This run uses the IHP SG13G2 PDK with a modified .lib file. The gates' delay, capacitance and power values were changed, so the results differ from those of the original IHP SG13G2. The other PDK files (.lef, .gds, wire RC) are unchanged.

### src/rtl/stream_xbar_pkg.sv
// Shared types and helpers for the stream crossbar.
// Contents:
//   arb_state_e      - arbiter FSM states (ARB_IDLE, ARB_LOCKED)
//   DefaultMaxBeats  - default maximum packet length in beats
//   clog2_min1()     - ceil(log2(n)) clamped to a minimum of 1
package stream_xbar_pkg;

  typedef enum logic [0:0] {
    ARB_IDLE   = 1'b0,
    ARB_LOCKED = 1'b1
  } arb_state_e;

  localparam int unsigned DefaultMaxBeats = 256;

  // Index widths must never collapse to zero bits.
  function automatic int unsigned clog2_min1(input int unsigned n);
    return (n <= 2) ? 1 : $clog2(n);
  endfunction

endpackage

### src/rtl/rr_prio_pick.sv
// Combinational rotating-priority picker.
// Selects the first eligible request (req & ~mask) at or after start_ptr,
// searching upward and wrapping modulo NUM_REQUEST.
// Ports:
//   req       in  NUM_REQUEST  request vector
//   mask      in  NUM_REQUEST  sources excluded from this pick
//   start_ptr in  IdxW         highest-priority position
//   pick      out NUM_REQUEST  one-hot winner, zero when none
//   pick_idx  out IdxW         binary index of winner, zero when none
//   any       out 1            a winner exists
module rr_prio_pick
  import stream_xbar_pkg::*;
#(
  parameter  int unsigned NUM_REQUEST = 4,
  localparam int unsigned IdxW        = clog2_min1(NUM_REQUEST)
) (
  input  logic [NUM_REQUEST-1:0] req,
  input  logic [NUM_REQUEST-1:0] mask,
  input  logic [IdxW-1:0]        start_ptr,
  output logic [NUM_REQUEST-1:0] pick,
  output logic [IdxW-1:0]        pick_idx,
  output logic                   any
);

  localparam int N  = int'(NUM_REQUEST);
  localparam int N2 = 2 * N;

  logic [NUM_REQUEST-1:0] eligible;
  logic [N2-1:0]          dbl;

  assign eligible = req & ~mask;
  // Upper copy supplies the wrapped-around candidates below start_ptr.
  assign dbl      = {eligible, eligible};

  always_comb begin
    any      = 1'b0;
    pick_idx = '0;
    // Downward scan: the lowest qualifying position is assigned last and wins.
    for (int i = N2 - 1; i >= 0; i--) begin
      if (dbl[i] && (i >= int'(start_ptr))) begin
        any = 1'b1;
        if (i >= N) begin
          pick_idx = IdxW'(i - N);
        end else begin
          pick_idx = IdxW'(i);
        end
      end
    end
  end

  assign pick = any ? (NUM_REQUEST'(1) << pick_idx) : '0;

endmodule

### src/rtl/stream_rr_arbiter.sv
// Packet-locked round-robin arbiter for one crossbar output port.
// A grant is held for a whole packet and released on the granted source's
// last-beat handshake; priority then rotates past the winner, and a waiting
// source is granted in the same cycle (no idle bubble).
// Optional feature macro: STREAM_RR_ARB_TIMEOUT_EN (adds timeout_o and a
// forced release after MAX_BEATS beats without last).
// Ports:
//   clk, rst        clock, synchronous active-high reset
//   request_i       per-source tvalid
//   s_last_i        per-source tlast
//   m_ready_i       downstream tready
//   grant_o         one-hot registered grant, zero when idle
//   grant_idx_o     binary index of granted source
//   grant_valid_o   arbiter locked to a source
//   pkt_done_o      pulse on the granted source's last beat
//   beat_cnt_o      beats transferred in the current packet
//   timeout_o       pulse on a forced release (macro only)
module stream_rr_arbiter
  import stream_xbar_pkg::*;
#(
  parameter  int unsigned NUM_REQUEST = 4,
  parameter  int unsigned MAX_BEATS   = DefaultMaxBeats,
  localparam int unsigned IDX_W       = clog2_min1(NUM_REQUEST),
  localparam int unsigned BEAT_W      = $clog2(MAX_BEATS + 1)
) (
  input  logic                   clk,
  input  logic                   rst,
  input  logic [NUM_REQUEST-1:0] request_i,
  input  logic [NUM_REQUEST-1:0] s_last_i,
  input  logic                   m_ready_i,
  output logic [NUM_REQUEST-1:0] grant_o,
  output logic [IDX_W-1:0]       grant_idx_o,
  output logic                   grant_valid_o,
  output logic                   pkt_done_o,
  output logic [BEAT_W-1:0]      beat_cnt_o
`ifdef STREAM_RR_ARB_TIMEOUT_EN
  ,
  output logic                   timeout_o
`endif
);

  arb_state_e             state_q, state_d;
  logic [NUM_REQUEST-1:0] grant_q, grant_d;
  logic [IDX_W-1:0]       idx_q, idx_d;
  logic [IDX_W-1:0]       ptr_q, ptr_d;
  logic [BEAT_W-1:0]      cnt_q, cnt_d;

  logic                   locked;
  logic                   beat;
  logic                   last_beat;
  logic                   timeout_hit;
  logic                   release_ev;
  logic [IDX_W-1:0]       next_ptr;

  logic [NUM_REQUEST-1:0] pick_mask;
  logic [IDX_W-1:0]       pick_start;
  logic [NUM_REQUEST-1:0] pick;
  logic [IDX_W-1:0]       pick_idx;
  logic                   pick_any;

  assign locked    = (state_q == ARB_LOCKED);
  assign beat      = locked & request_i[idx_q] & m_ready_i;
  assign last_beat = beat & s_last_i[idx_q];

`ifdef STREAM_RR_ARB_TIMEOUT_EN
  assign timeout_hit = beat & ~s_last_i[idx_q] & (cnt_q == BEAT_W'(MAX_BEATS - 1));
`else
  assign timeout_hit = 1'b0;
`endif

  assign release_ev = last_beat | timeout_hit;

  // Rotate past the current winner; explicit compare keeps non-power-of-two
  // counts correct without a modulo.
  assign next_ptr = (idx_q == IDX_W'(NUM_REQUEST - 1)) ? '0 : idx_q + 1'b1;

  // One picker serves both cases: IDLE picks from the stored pointer, the
  // handoff pick excludes the releasing source and starts from next_ptr.
  assign pick_mask  = locked ? grant_q : '0;
  assign pick_start = locked ? next_ptr : ptr_q;

  rr_prio_pick #(
    .NUM_REQUEST(NUM_REQUEST)
  ) u_pick (
    .req      (request_i),
    .mask     (pick_mask),
    .start_ptr(pick_start),
    .pick     (pick),
    .pick_idx (pick_idx),
    .any      (pick_any)
  );

  always_comb begin
    state_d = state_q;
    grant_d = grant_q;
    idx_d   = idx_q;
    ptr_d   = ptr_q;
    cnt_d   = cnt_q;
    unique case (state_q)
      ARB_IDLE: begin
        if (pick_any) begin
          state_d = ARB_LOCKED;
          grant_d = pick;
          idx_d   = pick_idx;
        end
      end
      ARB_LOCKED: begin
        if (release_ev) begin
          ptr_d = next_ptr;
          cnt_d = '0;
          if (pick_any) begin
            grant_d = pick;
            idx_d   = pick_idx;
          end else begin
            state_d = ARB_IDLE;
            grant_d = '0;
            idx_d   = '0;
          end
        end else if (beat && (cnt_q != BEAT_W'(MAX_BEATS))) begin
          cnt_d = cnt_q + 1'b1;
        end
      end
      default: begin
        state_d = ARB_IDLE;
        grant_d = '0;
        idx_d   = '0;
      end
    endcase
  end

  always_ff @(posedge clk) begin
    if (rst) begin
      state_q <= ARB_IDLE;
      grant_q <= '0;
      idx_q   <= '0;
      ptr_q   <= '0;
      cnt_q   <= '0;
    end else begin
      state_q <= state_d;
      grant_q <= grant_d;
      idx_q   <= idx_d;
      ptr_q   <= ptr_d;
      cnt_q   <= cnt_d;
    end
  end

  assign grant_o       = grant_q;
  assign grant_idx_o   = idx_q;
  assign grant_valid_o = locked;
  assign beat_cnt_o    = cnt_q;
  // A release coinciding with reset is abandoned, so no pulse escapes.
  assign pkt_done_o    = last_beat & ~rst;
`ifdef STREAM_RR_ARB_TIMEOUT_EN
  assign timeout_o     = timeout_hit & ~rst;
`endif

endmodule

### config.mk
export PLATFORM = ihp-sg13g2
export DESIGN_NAME = stream_rr_arbiter
export DESIGN_NICKNAME = d
export VERILOG_FILES = /design/src/rtl/stream_xbar_pkg.sv /design/src/rtl/rr_prio_pick.sv /design/src/rtl/stream_rr_arbiter.sv
export SDC_FILE = /design/constraint.sdc
export NUM_CORES = 1
export LEC_CHECK = 0
export ABC_AREA = 1
export BUFFER_PORTS_ARGS = -buffer_cell sg13g2_buf_2
export CORE_AREA = 18 18 104 107
export DETAILED_ROUTE_END_ITERATION = 16
export DIE_AREA = 0 0 122 125
export GPL_TIMING_DRIVEN = 0
export LIB_FILES = /design/modified/sg13g2_stdcell_typ_1p20V_25C.lib
export PLACE_DENSITY = 0.48
export SETUP_SLACK_MARGIN = 0.15
export SYNTH_ARGS = -nofsm -noshare
export SYNTH_HDL_FRONTEND = slang
export SYNTH_SLANG_ARGS = --single-unit
### constraint.sdc
create_clock -name clk -period 1.8 [get_ports clk]
set_input_delay 0.09 -clock clk [delete_from_list [all_inputs] [get_ports clk]]
set_output_delay 0.09 -clock clk [all_outputs]
set_load 0.02 [all_outputs]
### ihp-sg13g2_excerpts/config.mk
# Excerpt of ihp-sg13g2/config.mk
# A value set with ?= is a default, which the design's own settings replace.
export DONT_USE_CELLS += \
sg13g2_lgcp_1 \
sg13g2_sighold \
sg13g2_slgcp_1 \
sg13g2_dfrbp_2
export CORE_MARGIN ?= 17.5
export PLACE_DENSITY ?= 0.65
export MIN_ROUTING_LAYER    ?= Metal2
export MAX_ROUTING_LAYER    ?= Metal5
### ihp-sg13g2_excerpts/tech.lef
# Excerpt of ihp-sg13g2/lef/sg13g2_tech.lef
LAYER Metal1
  TYPE ROUTING ;
  DIRECTION HORIZONTAL ;
  PITCH 0.42 ;
  WIDTH 0.16 ;
END Metal1
LAYER Metal2
  TYPE ROUTING ;
  DIRECTION VERTICAL ;
  PITCH 0.48 ;
  WIDTH 0.20 ;
END Metal2
LAYER Metal3
  TYPE ROUTING ;
  DIRECTION HORIZONTAL ;
  PITCH 0.42 ;
  WIDTH 0.20 ;
END Metal3
LAYER Metal4
  TYPE ROUTING ;
  DIRECTION VERTICAL ;
  PITCH 0.48 ;
  WIDTH 0.20 ;
END Metal4
LAYER Metal5
  TYPE ROUTING ;
  DIRECTION HORIZONTAL ;
  PITCH 0.42 ;
  WIDTH 0.20 ;
END Metal5
# Excerpt of ihp-sg13g2/lef/sg13g2_stdcell.lef
SITE CoreSite
  CLASS CORE ;
  SIZE 0.48 BY 3.78 ;
END CoreSite
### ihp-sg13g2_excerpts/setRC.tcl
# Excerpt of ihp-sg13g2/setRC.tcl
# kohm/um and pF/um, for estimates until the routed wires are extracted.
set_layer_rc -layer Metal2 -resistance 2.53519E-03 -capacitance 1.69121E-04
set_layer_rc -layer Metal3 -resistance 1.54329E-03 -capacitance 1.82832E-04
set_layer_rc -layer Metal4 -resistance 6.31424E-04 -capacitance 1.66454E-04
set_layer_rc -layer Metal5 -resistance 6.84051E-04 -capacitance 8.57431E-05
set_wire_rc -signal -resistance 2.07259E-03 -capacitance 1.73072E-04
set_wire_rc -clock -resistance 2.48603E-03 -capacitance 1.44812E-04
### ihp-sg13g2_excerpts/modified/cells.lib
/* modified .lib: these are not the original PDK's values */
/* Excerpt of the modified library that the flow read. It holds, for a selection of cell families,
   the type with the most total area after synthesis of the first run. It also covers part of the
   worst setup path after layout of the first run. Some of that path's arcs have their delay table,
   with only the index points near the path's slews and loads. Further tables are examples, with
   their first few index points only. Other cells, attributes and tables are omitted. */
/* /design/modified/sg13g2_stdcell_typ_1p20V_25C.lib (modified) */
library (sg13g2_stdcell_typ_1p20V_25C) {
  delay_model : table_lookup;
  capacitive_load_unit (1,pf);
  leakage_power_unit : "1pW";
  time_unit : "1ns";
  voltage_unit : "1V";
  input_threshold_pct_fall : 50;
  input_threshold_pct_rise : 50;
  nom_voltage : 1.2;
  output_threshold_pct_fall : 50;
  output_threshold_pct_rise : 50;
  slew_lower_threshold_pct_fall : 20;
  slew_lower_threshold_pct_rise : 20;
  slew_upper_threshold_pct_fall : 80;
  slew_upper_threshold_pct_rise : 80;
  power_lut_template (POWER_7x7ds1) {
    variable_1 : input_transition_time;
    variable_2 : total_output_net_capacitance;
  }
  lu_table_template (TIMING_DELAY_7x7ds1) {
    variable_1 : input_net_transition;
    variable_2 : total_output_net_capacitance;
  }
  power_lut_template (passive_POWER_7x1ds1) {
    variable_1 : input_transition_time;
  }
  cell (sg13g2_a21oi_1) {
    area : 9.072;
    cell_leakage_power : 141.951;
    pin (Y) {
      direction : "output";
      function : "!((A1*A2)+B1)";
      max_capacitance : 0.3;
      internal_power () {
        related_pin : "B1";
        rise_power (POWER_7x7ds1) {
          index_1 ("0.0186, 0.0966");
          index_2 ("0.001, 0.0234");
          values ( \
            "0.00233707, 0.00280336", \
            "0.00227512, 0.00254401" \
          );
        }
      }
    }
    pin (A1) {
      direction : "input";
      capacitance : 0.00313448;
    }
    pin (A2) {
      direction : "input";
      capacitance : 0.00317147;
    }
    pin (B1) {
      direction : "input";
      capacitance : 0.00299342;
    }
  }
  cell (sg13g2_a21oi_2) {
    area : 14.5152;
    pin (Y) {
      direction : "output";
      function : "!((A1*A2)+B1)";
      max_capacitance : 0.6;
      timing () {
        related_pin : "A2";
        timing_sense : negative_unate;
        timing_type : combinational;
        cell_rise (TIMING_DELAY_7x7ds1) {
          index_1 ("0.0186, 0.0966");
          index_2 ("0.001, 0.0468, 0.078");
          values ( \
            "0.0627243, 0.228439, 0.339545", \
            "0.0966148, 0.269193, 0.380455" \
          );
        }
      }
    }
    pin (A1) {
      direction : "input";
      capacitance : 0.00604556;
    }
    pin (A2) {
      direction : "input";
      capacitance : 0.00632349;
    }
    pin (B1) {
      direction : "input";
      capacitance : 0.00586571;
    }
  }
  cell (sg13g2_and3_1) {
    area : 12.7008;
    cell_leakage_power : 127.596;
    pin (X) {
      direction : "output";
      function : "(A*B*C)";
      max_capacitance : 0.3;
      timing () {
        related_pin : "A";
        timing_sense : positive_unate;
        timing_type : combinational;
        cell_rise (TIMING_DELAY_7x7ds1) {
          index_1 ("0.0186, 0.0966, 0.174");
          index_2 ("0.001, 0.0234");
          values ( \
            "0.120467, 0.221781", \
            "0.163078, 0.265076", \
            "0.194098, 0.298153" \
          );
        }
      }
    }
    pin (A) {
      direction : "input";
      capacitance : 0.00294144;
    }
    pin (B) {
      direction : "input";
      capacitance : 0.00291672;
    }
    pin (C) {
      direction : "input";
      capacitance : 0.00292608;
    }
  }
  cell (sg13g2_buf_2) {
    area : 9.072;
    pin (X) {
      direction : "output";
      function : "A";
      max_capacitance : 0.6;
      timing () {
        related_pin : "A";
        timing_sense : positive_unate;
        timing_type : combinational;
        cell_fall (TIMING_DELAY_7x7ds1) {
          index_1 ("0.0966, 0.174, 0.3294");
          index_2 ("0.001, 0.0468");
          values ( \
            "0.116794, 0.192179", \
            "0.145418, 0.223088", \
            "0.185801, 0.26918" \
          );
        }
      }
    }
    pin (A) {
      direction : "input";
      capacitance : 0.00240972;
    }
  }
  cell (sg13g2_buf_8) {
    area : 23.5872;
    cell_leakage_power : 775.813;
    pin (X) {
      direction : "output";
      function : "A";
      max_capacitance : 2.4;
    }
    pin (A) {
      direction : "input";
      capacitance : 0.00788052;
    }
  }
  cell (sg13g2_dfrbpq_1) {
    area : 48.9888;
    cell_leakage_power : 617.724;
    pin (Q) {
      direction : "output";
      function : "IQ";
      max_capacitance : 0.3;
    }
    pin (CLK) {
      direction : "input";
      capacitance : 0.00249271;
      internal_power () {
        rise_power (passive_POWER_7x1ds1) {
          index_1 ("0.0186, 0.0966");
          values ( \
            "0.0124829, 0.0120464" \
          );
        }
      }
    }
    pin (D) {
      direction : "input";
      capacitance : 0.00127766;
    }
    pin (RESET_B) {
      direction : "input";
      capacitance : 0.00457799;
    }
    ff (IQ,IQN) {
      clear : "RESET_B'";
      clocked_on : "CLK";
      next_state : "D";
    }
  }
  cell (sg13g2_dfrbpq_2) {
    area : 50.8032;
    pin (Q) {
      direction : "output";
      function : "IQ";
      max_capacitance : 0.6;
      timing () {
        related_pin : "CLK";
        timing_sense : non_unate;
        timing_type : rising_edge;
        cell_fall (TIMING_DELAY_7x7ds1) {
          index_1 ("0.0186, 0.0966, 0.174");
          index_2 ("0.001, 0.0468");
          values ( \
            "0.258534, 0.355212", \
            "0.316778, 0.413345", \
            "0.356016, 0.452575" \
          );
        }
      }
    }
    pin (CLK) {
      direction : "input";
      capacitance : 0.00250115;
    }
    pin (D) {
      direction : "input";
      capacitance : 0.00128095;
    }
    pin (RESET_B) {
      direction : "input";
      capacitance : 0.00461765;
    }
    ff (IQ,IQN) {
      clear : "RESET_B'";
      clocked_on : "CLK";
      next_state : "D";
    }
  }
  cell (sg13g2_inv_1) {
    area : 5.4432;
    cell_leakage_power : 71.8236;
    pin (Y) {
      direction : "output";
      function : "!(A)";
      max_capacitance : 0.3;
    }
    pin (A) {
      direction : "input";
      capacitance : 0.0029248;
    }
  }
  cell (sg13g2_inv_8) {
    area : 18.144;
    pin (Y) {
      direction : "output";
      function : "!(A)";
      max_capacitance : 2.4;
      timing () {
        related_pin : "A";
        timing_sense : negative_unate;
        timing_type : combinational;
        cell_rise (TIMING_DELAY_7x7ds1) {
          index_1 ("0.0966, 0.174");
          index_2 ("0.001, 0.1872, 0.312");
          values ( \
            "0.0576952, 0.243869, 0.330672", \
            "0.0702783, 0.308473, 0.405358" \
          );
        }
      }
    }
    pin (A) {
      direction : "input";
      capacitance : 0.0228997;
    }
  }
  cell (sg13g2_nand2_2) {
    area : 10.8864;
    cell_leakage_power : 290.677;
    pin (Y) {
      direction : "output";
      function : "!(A*B)";
      max_capacitance : 0.6;
      timing () {
        related_pin : "A";
        timing_sense : negative_unate;
        timing_type : combinational;
        cell_fall (TIMING_DELAY_7x7ds1) {
          index_1 ("0.0186, 0.0966");
          index_2 ("0.001, 0.0468, 0.078");
          values ( \
            "0.0521869, 0.241556, 0.366572", \
            "0.0914887, 0.319384, 0.445919" \
          );
        }
      }
    }
    pin (A) {
      direction : "input";
      capacitance : 0.00564754;
    }
    pin (B) {
      direction : "input";
      capacitance : 0.00577026;
    }
  }
  cell (sg13g2_nor2_1) {
    area : 7.2576;
    cell_leakage_power : 141.799;
    pin (Y) {
      direction : "output";
      function : "!(A+B)";
      max_capacitance : 0.3;
      internal_power () {
        related_pin : "B";
        rise_power (POWER_7x7ds1) {
          index_1 ("0.0186, 0.0966");
          index_2 ("0.001, 0.0234");
          values ( \
            "0.00182498, 0.00216632", \
            "0.00175682, 0.00195938" \
          );
        }
      }
    }
    pin (A) {
      direction : "input";
      capacitance : 0.00307109;
    }
    pin (B) {
      direction : "input";
      capacitance : 0.00294825;
    }
  }
  cell (sg13g2_nor3_1) {
    area : 9.072;
    pin (Y) {
      direction : "output";
      function : "!(A+B+C)";
      max_capacitance : 0.3;
      timing () {
        related_pin : "B";
        timing_sense : negative_unate;
        timing_type : combinational;
        cell_fall (TIMING_DELAY_7x7ds1) {
          index_1 ("0.0186, 0.0966");
          index_2 ("0.001, 0.0234");
          values ( \
            "0.0331058, 0.0929409", \
            "0.0671917, 0.149332" \
          );
        }
      }
    }
    pin (A) {
      direction : "input";
      capacitance : 0.00304109;
    }
    pin (B) {
      direction : "input";
      capacitance : 0.00305248;
    }
    pin (C) {
      direction : "input";
      capacitance : 0.00292775;
    }
  }
  cell (sg13g2_o21ai_1) {
    area : 9.072;
    cell_leakage_power : 115.242;
    pin (Y) {
      direction : "output";
      function : "!((A1+A2)*B1)";
      max_capacitance : 0.3;
      timing () {
        related_pin : "A1";
        timing_sense : negative_unate;
        timing_type : combinational;
        cell_rise (TIMING_DELAY_7x7ds1) {
          index_1 ("0.0186, 0.0966");
          index_2 ("0.001, 0.0234, 0.039");
          values ( \
            "0.132346, 0.442781, 0.655348", \
            "0.18879, 0.506943, 0.720071" \
          );
        }
      }
    }
    pin (A1) {
      direction : "input";
      capacitance : 0.00300068;
    }
    pin (A2) {
      direction : "input";
      capacitance : 0.00297313;
    }
    pin (B1) {
      direction : "input";
      capacitance : 0.00285657;
    }
  }
  cell (sg13g2_tiehi) {
    area : 7.2576;
    cell_leakage_power : 65.6147;
    pin (L_HI) {
      direction : "output";
      function : "1";
    }
  }
  cell (sg13g2_xnor2_1) {
    area : 14.5152;
    cell_leakage_power : 278.517;
    pin (Y) {
      direction : "output";
      function : "!(A^B)";
      max_capacitance : 0.3;
      timing () {
        related_pin : "A";
        timing_sense : non_unate;
        timing_type : combinational;
        cell_rise (TIMING_DELAY_7x7ds1) {
          index_1 ("0.0186, 0.0966");
          index_2 ("0.001, 0.0234");
          values ( \
            "0.0870338, 0.298264", \
            "0.1311, 0.349733" \
          );
        }
      }
    }
    pin (A) {
      direction : "input";
      capacitance : 0.00635262;
    }
    pin (B) {
      direction : "input";
      capacitance : 0.00574979;
    }
  }
}
(results with the modified .lib)
=== Use of the excerpt's cells after synthesis of the first run ===
{| class="wikitable"
|+ Cells by type
! cell !! count !! area (µm²)
|-
| dfrbpq_1 || 18 || 881.8
|-
| nor2_1 || 39 || 283.0
|-
| nor3_1 || 20 || 181.4
|-
| a21oi_1 || 18 || 163.3
|-
| inv_1 || 19 || 103.4
|-
| nand2_2 || 5 || 54.4
|-
| buf_8 || 2 || 47.2
|-
| o21ai_1 || 3 || 27.2
|-
| and3_1 || 2 || 25.4
|-
| inv_8 || 1 || 18.1
|-
| a21oi_2 || 1 || 14.5
|-
| xnor2_1 || 1 || 14.5
|-
| tiehi || 1 || 7.3
|-
| other types (12) || 34 || 333.8
|-
| all cells || 164 || 2155.5
|}

=== Worst setup path after layout of the first run, arc by arc ===
With extracted wires. A load is pins plus wire; the timer also models wire resistance, so a delay can differ from the table's value at that load.

* Path kind: register to register
* Clock arrival at the launching flip-flop: 0.2308 ns

{| class="wikitable"
|+ Arc by arc
! cell !! arc !! transitions !! input wire delay (ns) !! input transition (ns) !! fanout !! output load (pF) !! cell delay (ns) !! output arrival (ns)
|-
| dfrbpq_2 || CLK->Q || rise->fall || 0.0000 || 0.0525 || 3 || 0.0373 || 0.3600 || 0.5908
|-
| inv_8 || A->Y || fall->rise || 0.0006 || 0.1081 || 6 || 0.0358 || 0.0958 || 0.6872
|-
| nand2_2 || B->Y || rise->fall || 0.0003 || 0.0752 || 1 || 0.0073 || 0.1238 || 0.8114
|-
| a21oi_2 || A2->Y || fall->rise || 0.0000 || 0.0723 || 1 || 0.0077 || 0.1108 || 0.9222
|-
| nand2_2 || A->Y || rise->fall || 0.0001 || 0.0777 || 2 || 0.0146 || 0.1469 || 1.0692
|-
| buf_2 || A->X || fall->fall || 0.0002 || 0.1172 || 2 || 0.0126 || 0.1435 || 1.2129
|-
| nor2_2 || A->Y || fall->rise || 0.0003 || 0.0412 || 3 || 0.0182 || 0.1196 || 1.3328
|-
| inv_4 || A->Y || rise->fall || 0.0002 || 0.1124 || 7 || 0.0363 || 0.1308 || 1.4638
|-
| nor3_2 || C->Y || fall->rise || 0.0002 || 0.0950 || 3 || 0.0136 || 0.1545 || 1.6185
|-
| nor2b_2 || B_N->Y || rise->rise || 0.0001 || 0.1511 || 1 || 0.0042 || 0.1742 || 1.7928
|-
| nor3_1 || B->Y || rise->fall || 0.0000 || 0.0639 || 1 || 0.0023 || 0.0571 || 1.8500
|}

* Data arrival time: 1.8500 ns
* Required time: 1.8617 ns
* Slack: 0.0117 ns

(results with the modified .lib)
==> metrics.txt, run 1 <==
multi-input logic area=1200 µm²; DRT iter0 DRCs=50; ANT nets after route=0; core area=about 7400 µm²; Area Overhead vs Synth=46.0%; worst hold path class=input pin to register; synth unique cells=25; vias in the first global route=about 1300; WL final=4.74 mm; Initial Utilization=between 20% and 30%; fillers=slightly above 500; setup TNS=0 ps; worst-case clock buffer depth=2; commonest non-fill, non-tap cell in the layout=nor2_1; Min Clock Period, post-route=between 1500 and 2000 ps; fin crit share=between 90% and 100%; fmax=between 500 and 600 MHz; Tot Pwr=approximately 1.1 mW; Yosys warnings=1; total clock buffers created by CTS=5; Worst Skew=around 8.8 ps; final hold vios=0; busiest grt layer=Metal2; I/O pin cnt=28; LEAKAGE=about 320 nW; Worst Setup End Kind=register; grt Metal3 use=a little over 7%; r2r setup slk=10 ps; pin count of the biggest net entering global routing=9; CTS Hold Bufs=0; Port-buffer cells=26; Storage cell area=around 900 µm²; status=finished, final reports clean; Core Rows=23; Num Clock Sinks=18; grt Metal2 use=11.0%; r2r worst-path depth=10; routed vias/inst=~5; Seq/Total Area, Yosys=~41%; critical path type=register to register; Die Ht=~130 µm; worst-margin pin slew=249 ps; Taps Inserted=0; Final #Nets=~260; Crit Reg-Reg Endpoint=beat_cnt_o[6]; GPL Wtd Cong=between 0.4 and 0.5; syn avg cell area=13.1 µm²; grt ovf=0; Die Area=~15000 µm²; Synth Instances=164; max-cap viol count=0; most frequent cells in the layout=34 x nor2_1, 33 x buf_2, 23 x buf_1; share of layout cells above drive strength 1=39.0%; max-slew violation count=0; Post-DP HPWL=around 3.4 mm; CTS tree=done; die extent in x=between 100 and 150 µm; max-fanout violation count=0; Worst-Skew Late Latency=approximately 230 ps; via count=1240; first-pass GRT wire length=~7.7 mm; CP required=approximately 1900 ps; synthesis-stage register bit count=18; Slew headroom=90.1%; Critical Path AT=1850 ps; Setup Viol. Count Final=0; # diodes=0; drt wl/cell=slightly below 20 µm; Mapped Area=between 2000 and 2500 µm²; Root Driver=buf_4; Worst setup SP type=register; Crit Path Max Fanout=7; Reg clk slew, reported paths=roughly 50 ps; RSZ-0062 raised after global routing=true; H-tree levels=2; crit path capture=beat_cnt_o[6]; total track usage=4.45%; VDD IR-drop max=about 0.0018 V; Power Density=~350 nW/µm²; Final Util=between 40% and 50%; initial antenna violation count=0; Metal4 usage=0%; Residual DRC=0; worst setup path start=grant_idx_o[1]; worst r2r src=grant_idx_o[1]; 1st-pass router iterations=4
layer usage:
layer   routed length (µm)  up-vias
Metal1                   -      683
Metal2                2650      537
Metal3                2020       20
Metal4                  67        0
Metal5                   0        -
critical path: stages, from the launching register on:
cell	delay, ps
dfrbpq_2	360
inv_8	100
nand2_2	120
a21oi_2	110
nand2_2	150
buf_2	140
nor2_2	120
inv_4	130
nor3_2	150
nor2b_2	170
nor3_1	60
timing repair:
item / in CTS / in global routing
pin swaps: 16 / 14
setup buffers: 20 / 7
resized for setup: 30 / 15
endpoints found under the setup margin: 19 / 18
endpoints found under the hold margin: 0 / 0
final cells by class:
type | instances | area share (%)
buffer | 3 | 1.73
clock buffer | 8 | 3.11
inverter | 25 | 5.94
multi-input combinational | 117 | 38.0
sequential | 18 | 28.2
tie | 18 | 4.15
timing repair buffer | 57 | 18.9
synthesized netlist by cell type:
cell | number | area share [%]
nor2_1 | 39 | 13
nor3_1 | 20 | 8.4
inv_1 | 19 | 4.8
a21oi_1 | 18 | 7.6
dfrbpq_1 | 18 | 41
nor2b_1 | 13 | 5.5
nand2_2 | 5 | 2.5
nand2_1 | 4 | 1.3
inv_4 | 3 | 1.5
nor2_2 | 3 | 1.5
o21ai_1 | 3 | 1.3
and3_1 | 2 | 1.2
buf_8 | 2 | 2.2
inv_2 | 2 | 0.67
nand3_1 | 2 | 0.84
nor4_1 | 2 | 1.0
a21oi_2 | 1 | 0.67
buf_1 | 1 | 0.34
inv_8 | 1 | 0.84
nand2b_1 | 1 | 0.42
nor2b_2 | 1 | 0.59
nor3_2 | 1 | 0.76
nor4_2 | 1 | 1.0
tiehi | 1 | 0.34
xnor2_1 | 1 | 0.67
power by group:
group	internal, mW	switching [mW]
Combinational	0.0982	0.111
Clock	0.140	0.101
Sequential	0.634	0.0113
Total	0.872	0.223
state kept, by name (all words and copies together) (netlist names):
signal	flops
grant_idx_o	2
grant_valid_o	1
ptr_q	2
beat_cnt_o	9
grant_o	4
through the flow:
| stage | cell area, µm² | hold slack [ps] | setup WS [ps] | instances |
|---|---|---|---|---|
| 4_1_cts | 3040 | 69.3 | 27.9 | 239 |
| 3_5_place_dp | 2580 | 323 | -595 | 211 |
| 6_report | 3150 | 65.7 | 11.7 | 246 |
| 5_1_grt | 3150 | 72.7 | -127 | 246 |
| 3_3_place_gp | 2550 | 470 | -117 | 207 |
| 2_1_floorplan | 2320 | 390 | 60.3 | 181 |
kinds of logic after synthesis:
group | count (synthesis) | synth area share [%]
compound gates | 22 | 9.51
xor+xnor | 1 | 0.673
buf+inv | 28 | 10.4
flops | 18 | 40.9
other cells | 1 | 0.337
simple gates | 94 | 38.2
worst min-delay path by stage:
stage             startpoint       endpoint  slack, ps  depth (start not counted)
3_5_place_dp             rst  grant_valid_o        320                          2
5_1_grt                  rst  grant_valid_o         70                          2
6_report                 rst  grant_valid_o         70                          2
3_3_place_gp   beat_cnt_o[8]  beat_cnt_o[8]        470                          1
4_1_cts                  rst  grant_valid_o         70                          2
2_1_floorplan            rst  grant_valid_o        390                          2
Note: power is estimated with default switching activity, not from simulation.
==> run 2: changes to the inputs <==
Settings changed: SETUP_SLACK_MARGIN 0.15 to 0.05.
(results with the modified .lib)
==> metrics.txt, run 2 (same netlist as run 1, synthesis figures left out) <==
total clock buffers created by CTS=5 (unchanged); hold_ws=67.8 ps (was 65.7 ps); final hold vios=0 (unchanged); Worst-Skew Late Latency=230 ps (about the same); first-pass GRT wire length=7.12 mm (was 7.70 mm); Initial Utilization=29.0% (unchanged); CTS Hold Bufs=0 (unchanged); Critical Path AT=1820 ps (was 1850 ps); ANT nets after route=0 (unchanged); # diodes=0 (unchanged); critical path type=register to register (unchanged); Worst setup SP type=register (unchanged); Worst Skew=4.78 ps (was 8.77 ps); H-tree levels=2 (unchanged); CTS tree=done (unchanged); drt wl/cell=18.5 µm (was 19.3 µm); worst r2r src=grant_idx_o[1] (unchanged); I/O pin cnt=28 (unchanged); fillers=519 (was 508); routed vias/inst=4.93 (was 5.04); Residual DRC=0 (unchanged); Final Non-Filler Cells=251 (was 246); Die Area=15300 µm² (unchanged); pin count of the biggest net entering global routing=9 (unchanged); grt ovf=0 (unchanged); Metal4 wire length=39 µm (was 67 µm); hold path depth=2 (unchanged); RSZ-0062 raised after global routing=true (unchanged); Min Clock Period, post-route=1780 ps (was 1790 ps); core area=7430 µm² (unchanged); via count=1238 (was 1240); Setup Viol. Count Final=0 (unchanged); Storage cell area=887 µm² (unchanged); wl on Metal2=2.52 mm (was 2.65 mm); DRT iter0 DRCs=39 (was 50); placed cell areas=2560 µm² (was 2580 µm²); commonest non-fill, non-tap cell in the layout=buf_2 (was nor2_1); most frequent cells in the layout=35 x buf_2, 29 x nor2_1, 28 x buf_1 (was 34 x nor2_1, 33 x buf_2, 23 x buf_1); worst hold path class=input pin to register (unchanged); share of layout cells above drive strength 1=39.0% (about the same); Finished Cell Area=3130 µm² (was 3150 µm²); Post-DP HPWL=3.43 mm (was 3.41 mm); Crit Reg-Reg Endpoint=grant_o[2] (was beat_cnt_o[6]); Final #Nets=262 (was 256); Worst Setup End Kind=register (unchanged); LEAKAGE=318 nW (was 322 nW); Hold Path End=grant_valid_o (unchanged); max reg flops=9 (unchanged); WL final=4.65 mm (was 4.74 mm); max-fanout violation count=0 (unchanged); max-slew violation count=0 (unchanged); Slew headroom=90.3% (was 90.1%); Die Ht=125 µm (unchanged); r2r worst-path depth=12 (was 10); Reg clk slew, reported paths=50 ps (about the same); Num Clock Sinks=18 (unchanged); Crit Path Max Fanout=5 (was 7); Area Overhead vs Synth=45.0% (was 46.0%); 1st-pass router iterations=4 (unchanged); min-delay src=rst (unchanged); multi-input logic area=1200 µm² (about the same); initial antenna violation count=0 (unchanged); max-cap viol count=0 (unchanged); die extent in x=122 µm (unchanged); Final Util=42.1% (was 42.4%); r2r setup slk=20 ps (was 10 ps); status=finished, final reports clean (unchanged); Taps Inserted=0 (unchanged); VDD IR-drop max=0.00149 V (was 0.00177 V); total track usage=4.18% (was 4.45%); Port-buffer cells=26 (unchanged); vias in the first global route=1260 (was 1321); Core Rows=23 (unchanged); Power Density=345 nW/µm² (was 348 nW/µm²); fin crit share=98.8% (was 99.3%); Metal3 WL=2.09 mm (was 2.02 mm); worst-case clock buffer depth=2 (unchanged); Root Driver=buf_4 (unchanged); worst-margin pin slew=243 ps (was 249 ps); GPL Wtd Cong=0.466 (about the same); dpl cells=211 (unchanged); fmax=562 MHz (was 559 MHz); CP required=1840 ps (was 1860 ps)
==> run 2: cell count changes in the layout (fill, tap and decap cells not counted), sizes merged <==
cell,previous run,this run
buf,68,73
==> run 2: worst max-delay path by stage <==
stage	slack (ps)	from	depth (start not counted)	to
after floorplan	60	grant_idx_o[1]	12	grant_o[2]
after global placement	-140	grant_idx_o[1]	12	grant_o[2]
after detailed placement	-590	grant_valid_o	14	grant_o[2]
after CTS	30	grant_idx_o[1]	10	beat_cnt_o[6]
after global routing	-110	grant_idx_o[1]	12	grant_o[2]
final	20	grant_idx_o[1]	12	grant_o[2]
==> run 2: power breakdown <==
group,switching [mW],internal [mW],total [mW]
combinational,0.110,0.0957,0.206
clock,0.0946,0.133,0.228
sequential,0.0119,0.634,0.646
total,0.216,0.863,1.08
==> run 2: worst max-delay path, cell delays in order, from the launching register on <==
cell	delay, ps
dfrbpq_2	350
inv_8	80
buf_1	130
nor2_2	70
nor3_2	110
nor3_1	80
nor2b_1	160
nor2b_2	90
nor3_2	140
inv_2	120
nor3_2	140
nor2b_1	60
nor2b_1	70
==> run 2: metal layers <==
layer / share of wire (%) / vias up / track usage [%]
Metal5: 0 / - / 0
Metal4: 0.84 / 0 / 0
Metal3: 45 / 10 / 7.11
Metal2: 54 / 532 / 9.84
Metal1: - / 696 / -
==> run 2: metrics by stage <==
step	total power, mW	TNS, ps	setup WS [ps]
3_3_place_gp	0.791	-439	-139
2_1_floorplan	0.749	0	59.5
3_5_place_dp	0.793	-4880	-585
5_1_grt	1.12	-796	-105
6_report	1.08	0	20.8
4_1_cts	1.06	0	34.9
==> run 2: area by class of cell <==
cell class | count | area share, %
buffer | 2 | 0.987
clock buffer | 7 | 2.90
inverter | 25 | 5.57
multi-input combinational | 117 | 38.4
sequential | 18 | 28.4
tie | 18 | 4.18
timing repair buffer | 64 | 19.6
==> run 2: timing repair <==
| action | 4_1_cts | 5_1_grt |
|---|---|---|
| setup buffers | 25 | 12 |
| pin swaps | 12 | 12 |
| setup endpoints to repair | 19 | 19 |
| cloned | 0 | 0 |
| gates resized for setup | 22 | 24 |
==> run 3: changes to the inputs <==
Settings changed: PLACE_DENSITY 0.48 to 0.46.
Clock period 1.8 ns to 1.7 ns, I/O delays scaled along.
(results with the modified .lib)
==> metrics.txt, run 3 (same netlist as run 1, synthesis figures left out) <==
status=complete, but fails checks (was finished, final reports clean); failing checks=negative setup slack; Crit Path Max Fanout=8 (was 5); RSZ-0062 raised after global routing=true (unchanged); total clock buffers created by CTS=5 (unchanged); pin count of the biggest net entering global routing=9 (unchanged); Reg clk slew, reported paths=50 ps (about the same); Port-buffer cells=26 (unchanged); min-delay src=rst (unchanged); GPL Wtd Cong=0.467 (was 0.466); Storage cell area=887 µm² (unchanged); Num Clock Sinks=18 (unchanged); Critical Path AT=1840 ps (was 1820 ps); Tot Pwr=1.18 mW (was 1.08 mW); ANT nets after route=0 (unchanged); Die Ht=125 µm (unchanged); 1st-pass router iterations=4 (unchanged); first-pass GRT wire length=7.76 mm (was 7.12 mm); drt wl/cell=20.0 µm (was 18.5 µm); via count=1317 (was 1238); CP delay by family, top=simple AND/OR/NAND/NOR gates (unchanged); total track usage=4.55% (was 4.18%); max-fanout violation count=0 (unchanged); final hold vios=0 (unchanged); Min Clock Period, post-route=1810 ps (was 1780 ps); grt Metal3 use=6.86% (was 7.11%); fillers=484 (was 519); most frequent cells in the layout=39 x buf_1, 35 x buf_2, 21 x nor2_1, 21 x nor2_2, 18 x tiehi (was 35 x buf_2, 29 x nor2_1, 28 x buf_1); Worst Skew=8.68 ps (was 4.78 ps); Die Area=15300 µm² (unchanged); Initial Utilization=29.0% (unchanged); multi-input logic area=1280 µm² (was 1200 µm²); routed vias/inst=5.01 (was 4.93); grt ovf=0 (unchanged); die extent in x=122 µm (unchanged); Post-DP HPWL=3.61 mm (was 3.43 mm); Power Density=354 nW/µm² (was 345 nW/µm²); r2r setup slk=-110 ps (was 20 ps); DRT iter0 DRCs=54 (was 39); grt Metal2 use=11.8% (was 9.84%); H-tree levels=2 (unchanged); worst-margin pin slew=293 ps (was 243 ps); share of layout cells above drive strength 1=44.1% (was 39.0%); vias in the first global route=1276 (was 1260); Setup Viol. Count Final=18 (was 0); Worst setup SP type=register (unchanged); Final #Nets=273 (was 262); Worst Setup End Kind=register (unchanged); worst hold path class=input pin to register (unchanged); I/O pin cnt=28 (unchanged); Finished Cell Area=3320 µm² (was 3130 µm²); Buf/Inv on CP=4 (was 3); WL final=5.26 mm (was 4.65 mm); largest stage delay on the critical path=380 ps (was 350 ps); Hold Path End=grant_valid_o (unchanged); VDD IR-drop max=0.00270 V (was 0.00149 V); Cell Chain, Critical Path=inv_8 -> nand2_2 -> a21oi_2 -> nand2_2 -> nor2_2 -> nor2_2 -> nor2b_2 -> buf_8 -> buf_16 -> buf_1 -> nor2b_2 -> a21oi_2 -> nor2_1 (was inv_8 -> buf_1 -> nor2_2 -> nor3_2 -> nor3_1 -> nor2b_1 -> nor2b_2 -> nor3_2 -> inv_2 -> nor3_2 -> nor2b_1 -> nor2b_1); Taps Inserted=0 (unchanged); final worst slack=-111 ps (was 20.8 ps); Residual DRC=0 (unchanged); Slew headroom=88.3% (was 90.3%); hold path depth=2 (unchanged); CP max-delay cell=dfrbpq_2 (unchanged); max reg flops=9 (unchanged); CTS tree=done (unchanged); max-slew violation count=0 (unchanged); Root Driver=buf_4 (unchanged); Core Rows=23 (unchanged); max-cap viol count=0 (unchanged); placed cell areas=2580 µm² (was 2560 µm²); Area Overhead vs Synth=54.2% (was 45.0%); busiest grt layer=Metal2 (unchanged); Metal4 usage=0% (unchanged); worst-case clock buffer depth=2 (unchanged); r2r worst-path depth=13 (was 12); commonest non-fill, non-tap cell in the layout=buf_1 (was buf_2); critical path type=register to register (unchanged); Crit Reg-Reg Endpoint=grant_o[0] (was grant_o[2]); # diodes=0 (unchanged); fmax=552 MHz (was 562 MHz); CP required=1730 ps (was 1840 ps); core area=7430 µm² (unchanged); initial antenna violation count=0 (unchanged); LEAKAGE=315 nW (was 318 nW); Worst-Skew Late Latency=230 ps (about the same); worst r2r src=grant_idx_o[1] (unchanged); fin crit share=107% (was 98.8%)
## run 3: worst max path at each step
stage	cells past startpoint	slack [ps]	from	end
after floorplan	12	-40	grant_idx_o[1]	grant_o[3]
after global placement	11	-180	grant_idx_o[0]	grant_o[2]
after detailed placement	14	-700	grant_valid_o	grant_o[3]
after CTS	10	-60	grant_idx_o[1]	beat_cnt_o[6]
after global routing	12	-240	grant_idx_o[1]	grant_o[3]
final	13	-110	grant_idx_o[1]	grant_o[0]
## run 3: metrics by stage
step | worst slack [ps] | std cells | setup TNS (ps) | util (%) | hold WS (ps)
after global placement | -178 | 207 | -1460 | 34.4 | 467
after detailed placement | -700 | 211 | -6970 | 34.8 | 319
final | -111 | 263 | -1220 | 44.7 | 76.4
after floorplan | -39.7 | 181 | -72.9 | - | 385
after CTS | -55.4 | 245 | -360 | 41.5 | 69.8
after global routing | -243 | 263 | -3130 | 44.7 | 64.4
## run 3: power breakdown
| group | internal (mW) | switching [mW] |
|---|---|---|
| Clock | 0.148 | 0.0996 |
| Sequential | 0.672 | 0.0139 |
| Combinational | 0.113 | 0.130 |
## run 3: final cells by class
cell class	count	area share (%)
buffer	2	0.928
clock buffer	8	2.95
inverter	25	5.62
multi-input combinational	117	38.6
sequential	18	26.7
tie	18	3.93
timing repair buffer	75	21.3
## run 3: metal layers
metal,vias to the layer above,wire length (µm)
Metal1,719,-
Metal2,590,3080
Metal5,-,0
Metal4,0,27
Metal3,8,2150
## run 3: timing repair
action | in CTS | in global routing
setup buffers | 28 | 24
hold buffers | 0 | 0
hold endpoints to repair | 0 | 0
setup endpoints to repair | 19 | 19
pin swaps | 14 | 14
gates resized for setup | 42 | 22
